## config.mk

```make
export PLATFORM = asap7
export DESIGN_NAME = arith_ext_arbiter
export DESIGN_NICKNAME = d
export VERILOG_FILES = /design/src/rtl/arith_ext_arb_pkg.sv /design/src/rtl/arith_ext_arbiter_unit.sv /design/src/rtl/arith_ext_arbiter.sv
export SDC_FILE = /design/constraint.sdc
export NUM_CORES = 1
export LEC_CHECK = 0
export BUFFER_PORTS_ARGS = -buffer_cell BUFx4_ASAP7_75t_R
export CAP_MARGIN = 20
export CORE_MARGIN = 0.5
export CORE_UTILIZATION = 52
export CORNER = TC
export DETAILED_ROUTE_END_ITERATION = 10
export GPL_ROUTABILITY_DRIVEN = 0
export HOLD_SLACK_MARGIN = 5.0
export PLACE_DENSITY_LB_ADDON = 0.25
export SLEW_MARGIN = 20
export SYNTH_ARGS = -nofsm -noshare
export SYNTH_HDL_FRONTEND = slang
export SYNTH_HIERARCHICAL = 1
export SYNTH_MINIMUM_KEEP_SIZE = 0
export SYNTH_SLANG_ARGS = --single-unit
```

## constraint.sdc

```tcl
# times in ps, capacitances in fF
create_clock -name clk -period 360 [get_ports clk]
set_input_delay 36 -clock clk [delete_from_list [all_inputs] [get_ports clk]]
set_output_delay 36 -clock clk [all_outputs]
set_load 1 [all_outputs]
```

## src/rtl/arith_ext_arb_pkg.sv

```systemverilog
// Shared types and helpers for the width-extension arbiter.
// Optional feature macro used by the top: ARITH_EXT_ARB_STATS_EN.
package arith_ext_arb_pkg;

  localparam int unsigned STATS_WIDTH = 32;
  localparam int unsigned MAX_REQ     = 64;
  localparam int unsigned MAX_IDX_W   = 6;

  typedef struct packed {
    logic                 found;
    logic [MAX_IDX_W-1:0] idx;
  } rr_pick_t;

  // Requester index width, never below one bit.
  function automatic int unsigned tag_width(input int unsigned n);
    return (n <= 2) ? 1 : $clog2(n);
  endfunction

  // First set bit of valid[n-1:0] searching ptr, ptr+1, ... modulo n.
  function automatic rr_pick_t rr_pick(input logic [MAX_REQ-1:0] valid,
                                       input int unsigned        ptr,
                                       input int unsigned        n);
    rr_pick_t           r;
    logic [MAX_IDX_W:0] sum;
    r = '0;
    for (int unsigned k = 0; k < MAX_REQ; k++) begin
      if (k < n && !r.found) begin
        // ptr < n, so one conditional subtraction replaces the modulo
        sum = (MAX_IDX_W+1)'(ptr) + (MAX_IDX_W+1)'(k);
        if (sum >= (MAX_IDX_W+1)'(n)) sum = sum - (MAX_IDX_W+1)'(n);
        if (valid[sum[MAX_IDX_W-1:0]]) begin
          r.found = 1'b1;
          r.idx   = sum[MAX_IDX_W-1:0];
        end
      end
    end
    return r;
  endfunction

endpackage

```

## src/rtl/arith_ext_arbiter_unit.sv

```systemverilog
// Combinational sign/zero extension of an IN_WIDTH operand to OUT_WIDTH.
module arith_ext_unit #(
  parameter int unsigned IN_WIDTH  = 16,
  parameter int unsigned OUT_WIDTH = 32
) (
  input  logic [IN_WIDTH-1:0]  i_operand,
  input  logic                 i_sext,
  output logic [OUT_WIDTH-1:0] o_result
);

  // Mask is all-ones when widths match, so the upper fill vanishes (pass-through).
  localparam logic [OUT_WIDTH-1:0] LOW_MASK = OUT_WIDTH'({IN_WIDTH{1'b1}});

  // Zero-extend, then fill the upper bits when sign-extending a negative operand.
  always_comb begin
    o_result = OUT_WIDTH'(i_operand);
    if (i_sext && i_operand[IN_WIDTH-1]) o_result = o_result | ~LOW_MASK;
  end

endmodule

```

## src/rtl/arith_ext_arbiter.sv

```systemverilog
// Round-robin arbiter feeding one shared extension unit with a one-entry
// registered output. Define ARITH_EXT_ARB_STATS_EN to add the stall_cycles port.
module arith_ext_arbiter
  import arith_ext_arb_pkg::*;
#(
  parameter int unsigned NUM_REQ   = 4,
  parameter int unsigned IN_WIDTH  = 16,
  parameter int unsigned OUT_WIDTH = 32,
  parameter int unsigned TAG_WIDTH = tag_width(NUM_REQ)
) (
  input  logic                        clk,
  input  logic                        rst_n,
  input  logic [NUM_REQ-1:0]          a_valid,
  output logic [NUM_REQ-1:0]          a_ready,
  input  logic [NUM_REQ*IN_WIDTH-1:0] a_data,
  input  logic [NUM_REQ-1:0]          a_signed,
  output logic                        result_valid,
  input  logic                        result_ready,
  output logic [OUT_WIDTH-1:0]        result_data,
  output logic [TAG_WIDTH-1:0]        result_tag
`ifdef ARITH_EXT_ARB_STATS_EN
  ,
  output logic [STATS_WIDTH-1:0]      stall_cycles
`endif
);

  logic [TAG_WIDTH-1:0] r_rr_ptr;
  logic                 r_result_valid;
  logic [OUT_WIDTH-1:0] r_result_data;
  logic [TAG_WIDTH-1:0] r_result_tag;

  logic [MAX_REQ-1:0]   w_valid_ext;
  rr_pick_t             w_pick;
  logic [TAG_WIDTH-1:0] w_grant;
  logic [TAG_WIDTH-1:0] w_ptr_nxt;
  logic                 w_can_load;
  logic                 w_xfer;
  logic [IN_WIDTH-1:0]  w_operand;
  logic                 w_sext;
  logic [OUT_WIDTH-1:0] w_ext;

  assign w_valid_ext = MAX_REQ'(a_valid);
  assign w_can_load  = !r_result_valid || result_ready;

  // Round-robin winner search from the current pointer.
  always_comb begin
    w_pick  = rr_pick(w_valid_ext, 32'(r_rr_ptr), NUM_REQ);
    w_grant = TAG_WIDTH'(w_pick.idx);
  end

  assign w_xfer    = rst_n && w_pick.found && w_can_load;
  assign w_ptr_nxt = (w_grant == TAG_WIDTH'(NUM_REQ - 1)) ? '0 : w_grant + 1'b1;

  // One-hot ready to the winner only; held low during reset.
  always_comb begin
    a_ready = '0;
    if (w_xfer) a_ready[w_grant] = 1'b1;
  end

  // Route the winner's operand and mode to the shared extension unit.
  always_comb begin
    w_operand = '0;
    w_sext    = 1'b0;
    for (int unsigned i = 0; i < NUM_REQ; i++) begin
      if (w_grant == TAG_WIDTH'(i)) begin
        w_operand = a_data[i*IN_WIDTH +: IN_WIDTH];
        w_sext    = a_signed[i];
      end
    end
  end

  arith_ext_unit #(
    .IN_WIDTH (IN_WIDTH),
    .OUT_WIDTH(OUT_WIDTH)
  ) u_ext (
    .i_operand(w_operand),
    .i_sext   (w_sext),
    .o_result (w_ext)
  );

  // Output register and pointer: load on transfer, drop valid on a bare pop.
  always_ff @(posedge clk) begin
    if (!rst_n) begin
      r_rr_ptr       <= '0;
      r_result_valid <= 1'b0;
      r_result_data  <= '0;
      r_result_tag   <= '0;
    end else if (w_xfer) begin
      r_rr_ptr       <= w_ptr_nxt;
      r_result_valid <= 1'b1;
      r_result_data  <= w_ext;
      r_result_tag   <= w_grant;
    end else if (result_ready) begin
      r_result_valid <= 1'b0;
    end
  end

  assign result_valid = r_result_valid;
  assign result_data  = r_result_data;
  assign result_tag   = r_result_tag;

`ifdef ARITH_EXT_ARB_STATS_EN
  logic [STATS_WIDTH-1:0] r_stall_cycles;

  // Saturating count of cycles where a held result blocks waiting requesters.
  always_ff @(posedge clk) begin
    if (!rst_n) begin
      r_stall_cycles <= '0;
    end else if (r_result_valid && !result_ready && |a_valid && r_stall_cycles != '1) begin
      r_stall_cycles <= r_stall_cycles + 1'b1;
    end
  end

  assign stall_cycles = r_stall_cycles;
`endif

endmodule

```

== Word-level counts from Yosys, hierarchy flattened ==
Index checks and enable logic that the tools add are counted.

* Eq/ne operators: 3
* Reduce and logical (&&, ||, !) cells: 8
* Add/subtract/negate cells: 8
* $lt $le $gt $ge: 10
* Mux-type cells: 37

{| class="wikitable"
|+ Operator list
! operator !! count
|-
| $mux 16 || 4
|-
| $mux 7 || 7
|-
| $mux 6 || 7
|-
| $mux 32 || 1
|-
| $lt 6x7->1 const B || 4
|-
| $bmux 1 s6 || 4
|-
| $sub 3x3->4 const B || 3
|-
| $mux 1 || 11
|-
| $ge 3x3->1 const B || 3
|-
| $add 2x2->3 const B || 2
|-
| $eq 2x2->1 const B || 2
|-
| $logic_and 1x1->1 || 4
|-
| $mux 4 || 1
|-
| $sub 2x3->4 const B || 1
|-
| $add 2x1->3 const B || 1
|-
| $ge 2x3->1 const B || 1
|-
| $lt 2x3->1 const B || 1
|-
| $add 2x1->2 const B || 1
|-
| $demux 1 s2 || 1
|-
| $eq 2x1->1 const B || 1
|-
| $ge 2x1->1 const B || 1
|-
| $logic_not 2->1 || 1
|-
| $mux 2 || 1
|-
| $reduce_bool 2->1 || 1
|-
| 2 further kinds || 2
|}

* Register bits after elaboration: 37
* Input bits: 75
* Word-level logic and storage cells: 70
* Output and inout bits: 39

== Logic depth before layout (Yosys ltp) ==
Gate-level depths: netlist (run 1).

* Depth after elaboration: 27
* Gate-level depth with buffers: 10
* Gate-level depth less buffers: 7

== Modules after synthesis ==
The synthesis (run 1) kept the hierarchy.

{| class="wikitable"
|+ Modules (own cells, without submodules)
! module !! sequential area each (um^2) !! cells each !! area each (um^2) !! instances
|-
| arith_ext_arbiter || 10.789 || 283 || 36.071 || 1
|-
| arith_ext_unit || 0.000 || 32 || 2.406 || 1
|}

== Worst setup path before layout (run 1) ==
No wires, ideal clock.

* Path type: reg2reg
* Start: register r_rr_ptr[0]
* End: register r_result_data[25] (netlist: result_data[25])
* Setup slack: 37.8 ps
* Data required time: 340.0 ps
* Cell stages (with the launch flop): 11
* Arrival: 302.2 ps
* Buffers on the path: 3
* Period minus slack after synthesis: 322.2 ps
* Setup time: 20.0 ps
* Cell sequence: DFFHQNx1 > NAND2x1 > AO21x1 > BUFx2 > OA21x2 > BUFx2 > AND2x2 > OA31x2 > AND2x4 > BUFx2 > AO21x1

* Longest elaborated chain between the ends: 19
* Elaborated cells between the ends (all ways): 49
* Classes of those cells: add/sub: 7; order compare: 4; eq/ne: 3; mux: 31; reduce/logical: 4

{| class="wikitable"
|+ RTL lines
! element !! line !! source
|-
| start, declared || arith_ext_arbiter.sv:27 || <nowiki>logic [TAG_WIDTH-1:0] r_rr_ptr;</nowiki>
|-
| start signal, assigned || arith_ext_arbiter.sv:89 || <nowiki>r_rr_ptr <= w_ptr_nxt;</nowiki>
|-
| $add 2x1->3 || arith_ext_arb_pkg.sv:29 || <nowiki>sum = (MAX_IDX_W+1)'(ptr) + (MAX_IDX_W+1)'(k);</nowiki>
|-
| $sub 3x3->4 / $ge 3x3->1 (equally long branches) || arith_ext_arb_pkg.sv:30 || <nowiki>if (sum >= (MAX_IDX_W+1)'(n)) sum = sum - (MAX_IDX_W+1)'(n);</nowiki>
|-
| $mux 6 || arith_ext_arb_pkg.sv:30 ||
|-
| $mux 6 || arith_ext_arb_pkg.sv:27 || <nowiki>if (k < n && !r.found) begin</nowiki>
|-
| $bmux 1 s6 || arith_ext_arb_pkg.sv:31 || <nowiki>if (valid[sum[MAX_IDX_W-1:0]]) begin</nowiki>
|-
| $mux 1 (implied by the code) || arith_ext_arb_pkg.sv:31 ||
|-
| $mux 7 || arith_ext_arb_pkg.sv:31 ||
|-
| $mux 7 || arith_ext_arb_pkg.sv:27 ||
|-
| [3 not listed] || -- ||
|-
| $mux 7 (*) || arith_ext_arb_pkg.sv:27 ||
|-
| $logic_not 2->1 || arith_ext_arbiter.sv:65 || <nowiki>if (w_grant == TAG_WIDTH'(i)) begin</nowiki>
|-
| $mux 16 (3 in a row) || arith_ext_arbiter.sv:65 ||
|-
| $mux 16 (*) || arith_ext_arbiter.sv:65 ||
|-
| via w_operand[15] || arith_ext_arbiter.sv:38 || <nowiki>logic [IN_WIDTH-1:0] w_operand;</nowiki>
|-
| $logic_and 1x1->1 (*) || arith_ext_arbiter_unit.sv:17 || <nowiki>if (i_sext && i_operand[IN_WIDTH-1]) o_result = o_result | ~LOW_MASK;</nowiki>
|-
| $mux 32 (*) || arith_ext_arbiter_unit.sv:17 ||
|-
| via w_ext[25] || arith_ext_arbiter.sv:40 || <nowiki>logic [OUT_WIDTH-1:0] w_ext;</nowiki>
|-
| end signal, assigned || arith_ext_arbiter.sv:91 || <nowiki>r_result_data <= w_ext;</nowiki>
|-
| end, declared || arith_ext_arbiter.sv:29 || <nowiki>logic [OUT_WIDTH-1:0] r_result_data;</nowiki>
|}

The timed path passes the listed nets; every way through them passes the cells marked *. The select of a mux whose other input is x is not followed.
A chain may end at the register's enable or synchronous reset.

== Final worst setup path (run 1) ==
* Start: register r_rr_ptr[0]
* End: output port a_ready[1]

* Longest elaborated chain between the ends: 17
* Elaborated cells between the ends (all ways): 41
* Classes of those cells: add/sub: 7; order compare: 6; mux: 25; reduce/logical: 3

{| class="wikitable"
|+ RTL lines
! element !! line !! source
|-
| $add 2x1->3 || arith_ext_arb_pkg.sv:29 ||
|-
| $sub 3x3->4 / $ge 3x3->1 (equally long branches) || arith_ext_arb_pkg.sv:30 ||
|-
| $mux 6 || arith_ext_arb_pkg.sv:30 ||
|-
| $mux 6 || arith_ext_arb_pkg.sv:27 ||
|-
| $bmux 1 s6 || arith_ext_arb_pkg.sv:31 ||
|-
| $mux 1 (implied by the code) || arith_ext_arb_pkg.sv:31 ||
|-
| $mux 7 || arith_ext_arb_pkg.sv:31 ||
|-
| $mux 7 || arith_ext_arb_pkg.sv:27 ||
|-
| $mux 7 || arith_ext_arb_pkg.sv:31 ||
|-
| $mux 7 || arith_ext_arb_pkg.sv:27 ||
|-
| $mux 7 || arith_ext_arb_pkg.sv:31 ||
|-
| $mux 7 (*) || arith_ext_arb_pkg.sv:27 ||
|-
| $lt 2x3->1 (implied by the code) / $ge 2x1->1 (equally long branches) || arith_ext_arbiter.sv:57 || <nowiki>if (w_xfer) a_ready[w_grant] = 1'b1;</nowiki>
|-
| $logic_and 1x1->1 (implied by the code) || arith_ext_arbiter.sv:57 ||
|-
| $mux 1 (implied by the code) || arith_ext_arbiter.sv:57 ||
|-
| $demux 1 s2 || arith_ext_arbiter.sv:57 ||
|-
| $mux 4 (*) || arith_ext_arbiter.sv:57 ||
|-
| end, declared || arith_ext_arbiter.sv:14 || <nowiki>output logic [NUM_REQ-1:0] a_ready,</nowiki>
|}

Mark *: on every way between the ends. The rest lies on a longest branch, timed or not. The select of a mux whose other input is x is not followed.

==> flow_summary.yaml, run 1 <==
run_status:
  outcome: "finished, final reports clean"
synthesis:
  avgSynthCellArea_um2: 0.122
  syn_area_um2: 38.5
  syn_nets: 390
  synth_seq_cells: 37
  ys_seq_area_share_pct: 28.0
  synthAdderAreaFrac_pct: 0
  yosys.area_share.simple_pct: 18.4
  yosys.area.top_type_share_pct: 28.0
  synth.distinct_cells: 21
  synthCells: 315
  synth_comb_area_leader: "compound AO/OA/AOI/OAI gates"
  yosys_warnings: 33
  yosys.area.top_type: "DFFHQNx1"
  synth_compound_area_share_pct: 37.1
  synth_xor_xnor_area_share_pct: 0.417
  synth_top_cells_by_area: "DFFHQNx1, AO211x2, BUFx2, OA31x2, AND2x2"
grt:
  grt_max_degree: 39
  grt_pass1_vias: 2771
  grt-ovfl-total: 0
  grt_usage_pct: 10.0
  grt_pass1_wl_um: 1170
floorplan:
  die_h_um: 9.60
  io_pins: 114
  dieArea_um2: 92.2
  start_util_pct: 53.9
  rows: 31
  core_area_um2: 71.4
  fp.dieW_um: 9.60
timing:
  drv_slew: 0
  worst_pin_slew_ps: 89.1
  finalSetupTns_ps: 0
  fmax_ghz: 2.88
  hold_viol: 0
  finalClockSkew_ps: 5.99
  slew_headroom_pct: 72.1
  min_period_ps: 348
  rsz0062_at_grt: "false"
  setup_violations: 0
  min_period_over_period_pct: 96.6
min_path:
  min_from: "result_ready"
  holdCritPathClass: "primary input to flop"
place:
  dp_hpwl_um: 586
  placed_area_um2: 48.4
  portBuffers: 113
cells_and_area:
  final_cell_mix: "BUFx4, INVx1"
  final_area_um2: 49.1
  antenna_cells: 0
  layout_commonest_cell: "BUFx4"
  final_core_util_pct: 68.8
  nNetsFinal: 465
  nFillCells: 392
  drive_gt1_share_pct: 59.8
  syn_to_final_growth_pct: 27.7
critical_path:
  critPathKind: "flop to primary output"
  max_stage_delay_ps: 72
  cp-end-kind: "primary output"
  cp_cell_sequence: "NAND2x1 -> OA211x2 -> OA22x2 -> BUFx4f -> AND3x1 -> BUFx4"
  worstPathArrival_ps: 312
  critPathMaxFanout: 13
  crit_start: "r_rr_ptr[0]$_SDFFE_PN0P_"
  required_ps: 324
  slowest_stage: "DFFHQNx1"
  worst_setup_path_start_kind: "flop"
  r2r-start: "r_rr_ptr[0]$_SDFFE_PN0P_"
route:
  viasPerCell: 6.51
  wl_um: 737
  postRouteAntennaNets: 0
  dr.first_iter.drc_count: 45
  first_pass_iters: 4
  wl_per_cell_um: 1.63
  vias: 2949
  drcViolationCount: 0
clocking:
  numCtsBuffers: 5
  cts_root_buf: "BUFx2"
  cts-htree-levels: 2
  clkTransAtPathRegs_ps: 41
  clock-sinks: 37
  clk_latency_ps: 55
  cts_tree: "done"
  clk_path_buf_depth: 2
pwr:
  power_density_nw_per_um2: 8490
  power_uw: 417
  vdd_drop_max_v: 0.00200
  leakage_nw: 44.4
job:
  max_cap_violations: 0
## flip-flops by register name, indices dropped and copies added, names as in the netlist
register,flops
result_tag,2
result_valid,1
result_data,32
r_rr_ptr,2
## cells by family (layout without fill, tap and decap cells)
group / Yosys count / count (layout)
AO/OA/AOI/OAI: 100 / 100
XOR/XNOR: 1 / 1
buffers and inverters: 97 / 173
flip-flops: 37 / 37
AND/OR/NAND/NOR: 80 / 80
## timing repair
action	in CTS	in global routing
resized for setup	1	1
hold buffers	0	0
pin swaps	0	0
endpoints found under the hold margin	0	0
endpoints found under the setup margin	2	1
setup buffers	1	0
## cell type report
cell class                      instances  area (um^2)  area share (%)
Inverter                               40         1.76            3.59
Clock buffer                            5        0.365           0.742
Clock inverter                          3        0.262           0.534
Tap cell                               62         1.81            3.68
Multi-Input combinational cell        181         21.5            43.8
Sequential cell                        37         10.8            22.0
Timing Repair Buffer                  125         12.6            25.7
## synthesized netlist by cell type
cell / instances
BUFx2: 52
AO211x2: 17
XNOR2x2: 1
BUFx3: 2
AND2x4: 1
OA211x2: 21
OA22x2: 1
OAI21x1: 1
AND2x2: 37
NOR2x1: 1
AND3x1: 37
OA31x2: 17
BUFx6f: 3
INVx2: 1
OR4x1: 1
OAI22x1: 1
AO21x1: 37
DFFHQNx1: 37
INVx1: 39
OA21x2: 5
NAND2x1: 3
## where the power goes
group	switching (mW)	leakage [nW]	internal [mW]
logic	0.0789	35.4	0.117
clock network	0.0454	0.648	0.0185
registers	0.00581	8.37	0.151
total	0.130	44.4	0.287
## per-layer routing
| layer | track usage (%) | up-vias | routed length [um] | share of wire (%) |
|---|---|---|---|---|
| M7 | 0 | - | 0 | 0 |
| M5 | 4.56 | 0 | 50 | 6.8 |
| M2 | 23.2 | 1476 | 283 | 38 |
| M1 | - | 1193 | - | - |
| M6 | 0 | 0 | 0 | 0 |
| M4 | 3.98 | 70 | 80 | 11 |
| M3 | 17.6 | 210 | 322 | 44 |
## worst paths after layout
path / end / slack, ps / cells past startpoint
worst max-delay path: a_ready[1] / 12 / 6
worst min register to register: result_data[24]$_SDFFE_PN0P_ / 74 / 3
worst max register to register: result_data[17]$_SDFFE_PN0P_ / 42 / 8
worst min-delay path: result_valid$_SDFFE_PN0P_ / 11 / 3
## critical path: cells and delay by family (launching register included)
| family | cells | cell delay (ps) |
|---|---|---|
| flops | 1 | 72 |
| compound gates | 2 | 70 |
| buf+inv | 2 | 59 |
| simple gates | 2 | 53 |
## stage by stage
step           worst slack [ps]  hold slack (ps)  cells
3_5_place_dp               47.0             75.7    444
6_report                   12.4             10.7    453
3_3_place_gp               51.7             75.6    444
4_1_cts                    7.47             10.3    453
2_1_floorplan              37.8             52.4    315
5_1_grt                    2.64             8.11    453
No activity file was read; power rests on OpenSTA's default activity.
==> run 2: changes to the inputs <==
--- a/config.mk
+++ b/config.mk
@@ -13,7 +13,7 @@
 export DETAILED_ROUTE_END_ITERATION = 10
 export GPL_ROUTABILITY_DRIVEN = 0
 export HOLD_SLACK_MARGIN = 5.0
-export PLACE_DENSITY_LB_ADDON = 0.25
+export PLACE_DENSITY = 0.83
 export SLEW_MARGIN = 20
 export SYNTH_ARGS = -nofsm -noshare
 export SYNTH_HDL_FRONTEND = slang
==> run 2 against run 1 <==
Against the previous run: wire length fell by 1.2%; die area did not move; largest power group unchanged; critical path depth did not move; highest routed layer unchanged; clock power fell by 2%.
==> flow_summary.yaml, run 2 (same netlist as run 1, synthesis figures left out) <==
critical_path:
  critPathMaxFanout: 18
  cp_cell_sequence: "NAND2x1 -> OA211x2 -> OA22x2 -> BUFx3 -> AND3x1 -> BUFx4"
  r2r_slack_ps: 43
  critPathTopFamily: "flip-flops"
  required_ps: 324
  worst_setup_path_start_kind: "flop"
  critPathKind: "flop to primary output"
  worst-path-buf-inv: 2
  max_stage_delay_ps: 71
  worstPathArrival_ps: 312
  cp-end-kind: "primary output"
  slowest_stage: "DFFHQNx1"
clocking:
  cts_root_buf: "BUFx2"
  cts_tree: "done"
  numCtsBuffers: 5
  clk_path_buf_depth: 2
  cts-htree-levels: 2
  clk_latency_ps: 53
  clock-sinks: 37
  clkTransAtPathRegs_ps: 38
cells_and_area:
  finalNonFillerCells: 453
  drive_gt1_share_pct: 59.8
  largest_register_ffs: 32
  antenna_cells: 0
  syn_to_final_growth_pct: 27.8
  layout_commonest_cell: "BUFx4"
  nNetsFinal: 465
  nFillCells: 367
  final_cell_mix: "BUFx4, INVx1"
floorplan:
  die_h_um: 9.60
  core_area_um2: 71.4
  io_pins: 114
  start_util_pct: 53.9
  rows: 31
  fp.dieW_um: 9.60
  dieArea_um2: 92.2
route:
  postRouteAntennaNets: 0
  wl_um: 728
  first_pass_iters: 3
  vias: 2929
  wl_per_cell_um: 1.61
  drcViolationCount: 0
  dr.first_iter.drc_count: 54
  viasPerCell: 6.47
timing:
  slew_headroom_pct: 75.9
  drv_slew: 0
  timing.final.ws_setup_ps: 11.9
  min_period_ps: 348
  fmax_ghz: 2.87
  finalSetupTns_ps: 0
  rsz0062_at_grt: "false"
  hold_viol: 0
  setup_violations: 0
  min_period_over_period_pct: 96.7
  finalClockSkew_ps: 5.08
  worst_pin_slew_ps: 77.1
pwr:
  vdd_drop_max_v: 0.00230
  leakage_nw: 44.5
  power_uw: 417
  power_density_nw_per_um2: 8470
grt:
  grt_usage_pct: 10.1
  grt_max_degree: 39
  grt_pass1_vias: 2815
  grt_pass1_wl_um: 1190
  grt-ovfl-total: 0
place:
  dp_hpwl_um: 598
  place_inst: 443
  portBuffers: 113
  dp_slack_ps: 47.7
min_path:
  holdCritPathClass: "primary input to flop"
job:
  max_cap_violations: 0
run_status:
  outcome: "finished, final reports clean"
-- run 2: changes by cell type in the layout (fill, tap and decap cells not counted) --
cell	previous run	this run
BUFx4f	2	1
BUFx6f	0	1
-- run 2: per-stage QoR --
stage | hold slack, ps | util, % | area, um^2
after global routing | 10.3 | 68.9 | 49.2
after CTS | 11.6 | 68.7 | 49.1
after detailed placement | 76.0 | 67.7 | 48.3
final | 13.3 | 68.9 | 49.2
after global placement | 75.8 | 67.7 | 48.3
after floorplan | 52.4 | - | 38.5
-- run 2: worst paths after layout --
path | startpoint | depth (start not counted) | end
min | result_ready | 3 | result_valid$_SDFFE_PN0P_
max | r_rr_ptr[0]$_SDFFE_PN0P_ | 6 | a_ready[1]
min reg2reg | result_data[9]$_SDFFE_PN0P_ | 3 | result_data[9]$_SDFFE_PN0P_
max reg2reg | r_rr_ptr[0]$_SDFFE_PN0P_ | 8 | result_data[17]$_SDFFE_PN0P_
-- run 2: report_power, final --
group          leakage (nW)  switching [mW]  internal (mW)  total [mW]
Sequential             8.37         0.00587          0.151       0.157
Combinational          35.5          0.0790          0.118       0.197
Clock                 0.648          0.0442         0.0185      0.0628
Total                  44.5           0.129          0.287       0.417
-- run 2: layout make-up --
class	count	area, um^2	share of cell area (%)
tap	62	1.81	3.68
multi-input combinational	181	21.5	43.8
sequential	37	10.8	21.9
inverter	40	1.76	3.59
clock inverter	3	0.262	0.534
timing repair buffer	125	12.7	25.8
clock buffer	5	0.365	0.741
-- run 2: what timing repair did --
action | in CTS | in global routing
setup buffers | 1 | 1
hold buffers | 0 | 0
hold endpoints to repair | 0 | 0
resized for setup | 0 | 1
setup endpoints to repair | 2 | 3
-- run 2: worst register-to-register path, stage by stage, from the launching register on --
cell and delay [ps]:
DFFHQNx1 71, NAND2x1 24, AO21x1 37, BUFx3 35
OA211x2 30, AO211x2 23, OA31x2 30, AND2x4 30
AO21x1 25
-- run 2: per-layer routing --
| layer | wire (um) | GRT usage (%) | share of wire, % | vias up |
|---|---|---|---|---|
| M1 | - | - | - | 1193 |
| M2 | 274 | 22.6 | 38 | 1453 |
| M3 | 329 | 19.2 | 45 | 218 |
| M4 | 76 | 3.11 | 10 | 65 |
| M5 | 47 | 4.56 | 6.5 | 0 |
| M6 | 0 | 0 | 0 | 0 |
| M7 | 0 | 0 | 0 | - |
==> run 3: changes to the inputs <==
--- a/config.mk
+++ b/config.mk
@@ -7,7 +7,7 @@
 export LEC_CHECK = 0
 export BUFFER_PORTS_ARGS = -buffer_cell BUFx4_ASAP7_75t_R
 export CAP_MARGIN = 20
-export CORE_MARGIN = 0.5
+export CORE_MARGIN = 1.5
 export CORE_UTILIZATION = 52
 export CORNER = TC
 export DETAILED_ROUTE_END_ITERATION = 10
==> run 3 against run 2 <==
Against the previous run: final cell count is 0.88% higher; die area up 46%; power up 1.2%; worst setup slack better by 2.4 ps; largest cell class unchanged; final area is 0.65% higher; sequential power barely moved; combinational power about the same; first-iteration DRC count grew 140%; largest power group unchanged; sequential cell count stayed put; non-clock buffer count grew 4.
==> flow_summary.yaml, run 3 (same netlist as run 1, synthesis figures left out) <==
pwr:
  p_int_uw: 290
  combPwrFrac_pct: 47.5
  power_density_nw_per_um2: 8520
  p_switching_uw: 132
  leakage_nw: 44.9
  power_frac_seq_pct: 37.2
  power_switching_share_pct: 31.3
  clkPwrFrac_pct: 15.2
  vdd_drop_max_v: 0.00210
timing:
  finalClockSkew_ps: 4.93
  setup_violations: 0
  fmax_ghz: 2.89
  rsz0062_at_grt: "false"
  hold_viol: 0
  min_period_over_period_pct: 96.0
  min_period_ps: 346
  finalSetupTns_ps: 0
  drv_slew: 0
  worst_pin_slew_ps: 77.0
  timing.final.ws_setup_ps: 14.3
  slew_headroom_pct: 75.9
clocking:
  numCtsBuffers: 5
  clock-sinks: 37
  clk_latency_ps: 54
  clk_path_buf_depth: 2
  cts-htree-levels: 2
  cts_root_buf: "BUFx2"
  clkTransAtPathRegs_ps: 38
  cts_tree: "done"
floorplan:
  start_util_pct: 53.5
  rows: 31
  core_area_um2: 71.9
  dieArea_um2: 135
  die_h_um: 11.6
  io_pins: 114
  fp.dieW_um: 11.6
run_status:
  outcome: "finished, final reports clean"
route:
  drcViolationCount: 0
  postRouteAntennaNets: 0
  viasPerCell: 6.33
  dr.first_iter.drc_count: 132
  wl_um: 864
  vias: 2893
  first_pass_iters: 4
  wl_per_cell_um: 1.89
cells_and_area:
  largest_register_ffs: 32
  multi_input_area_um2: 21.5
  finalNonFillerCells: 457
  regArea_um2: 10.8
  nFillCells: 390
  antenna_cells: 0
  drive_gt1_share_pct: 60.3
  final_cell_mix: "BUFx4, INVx1"
  layout_commonest_cell: "BUFx4"
  nNetsFinal: 469
  syn_to_final_growth_pct: 28.6
place:
  dp_hpwl_um: 708
  portBuffers: 113
  dp_slack_ps: 42.2
  place_inst: 444
grt:
  grt_pass1_vias: 2845
  grt-ovfl-total: 0
  grt_usage_pct: 7.48
  grt_pass1_wl_um: 1330
  grt_max_degree: 39
critical_path:
  max_stage_delay_ps: 72
  critPathMaxFanout: 17
  cp-end-kind: "primary output"
  slowest_stage: "DFFHQNx1"
  required_ps: 324
  critPathKind: "flop to primary output"
  cp_cell_sequence: "NAND2x1 -> AO21x1 -> BUFx3 -> OA21x2 -> AND3x1 -> BUFx4"
  worstPathArrival_ps: 310
  worst_setup_path_start_kind: "flop"
job:
  max_cap_violations: 0
min_path:
  holdCritPathClass: "primary input to flop"
run 3: metal layers:
layer / global-route usage, % / vias up / routed length [um]
M1: - / 1201 / -
M2: 14.6 / 1443 / 302
M3: 13.4 / 189 / 367
M4: 4.41 / 60 / 115
M5: 4.73 / 0 / 78
M6: 0 / 0 / 0
M7: 0 / - / 0
run 3: metrics by stage:
stage	hold WS, ps	utilization, %	total power, mW	area [um^2]
3_3_place_gp	75.8	67.3	0.358	48.4
6_report	12.1	68.9	0.422	49.5
3_5_place_dp	75.8	67.3	0.360	48.4
4_1_cts	11.8	68.2	0.419	49.0
5_1_grt	10.2	68.9	0.435	49.5
2_1_floorplan	52.4	-	0.320	38.5
run 3: layout make-up:
| cell class | instances | share of cell area, % |
|---|---|---|
| clock buffers | 5 | 0.736 |
| repair buffers | 129 | 26.2 |
| inverters | 40 | 3.56 |
| well taps | 62 | 3.65 |
| clock inverters | 3 | 0.530 |
| multi-input cells | 181 | 43.5 |
| flip-flops and latches | 37 | 21.8 |
run 3: path summary, 6_finish.rpt:
path	from	to	slack [ps]	depth (start not counted)
worst max register to register	r_rr_ptr[0]$_SDFFE_PN0P_	result_data[26]$_SDFFE_PN0P_	38	8
worst min register to register	result_data[13]$_SDFFE_PN0P_	result_data[13]$_SDFFE_PN0P_	74	3
worst min-delay path	result_ready	result_valid$_SDFFE_PN0P_	12	3
worst max-delay path	r_rr_ptr[0]$_SDFFE_PN0P_	a_ready[3]	14	6
run 3: what timing repair did:
item | 4_1_cts | 5_1_grt
resized for setup | 0 | 2
setup endpoints to repair | 0 | 2
hold buffers | 0 | 0
setup buffers | 0 | 5
run 3: power by group through the flow:
stage,combinational [mW],clock [mW],sequential (mW)
final,0.200,0.0642,0.157
after floorplan,0.158,0,0.162
after global routing,0.209,0.0680,0.158
after detailed placement,0.197,0,0.163
after global placement,0.195,0,0.163
after CTS,0.197,0.0645,0.157
run 3: worst max-delay path, delay by kind of cell (launching register included):
kind	cells	cell delay [ps]
flops	1	72
compound gates	2	70
buf+inv	2	57
simple gates	2	55
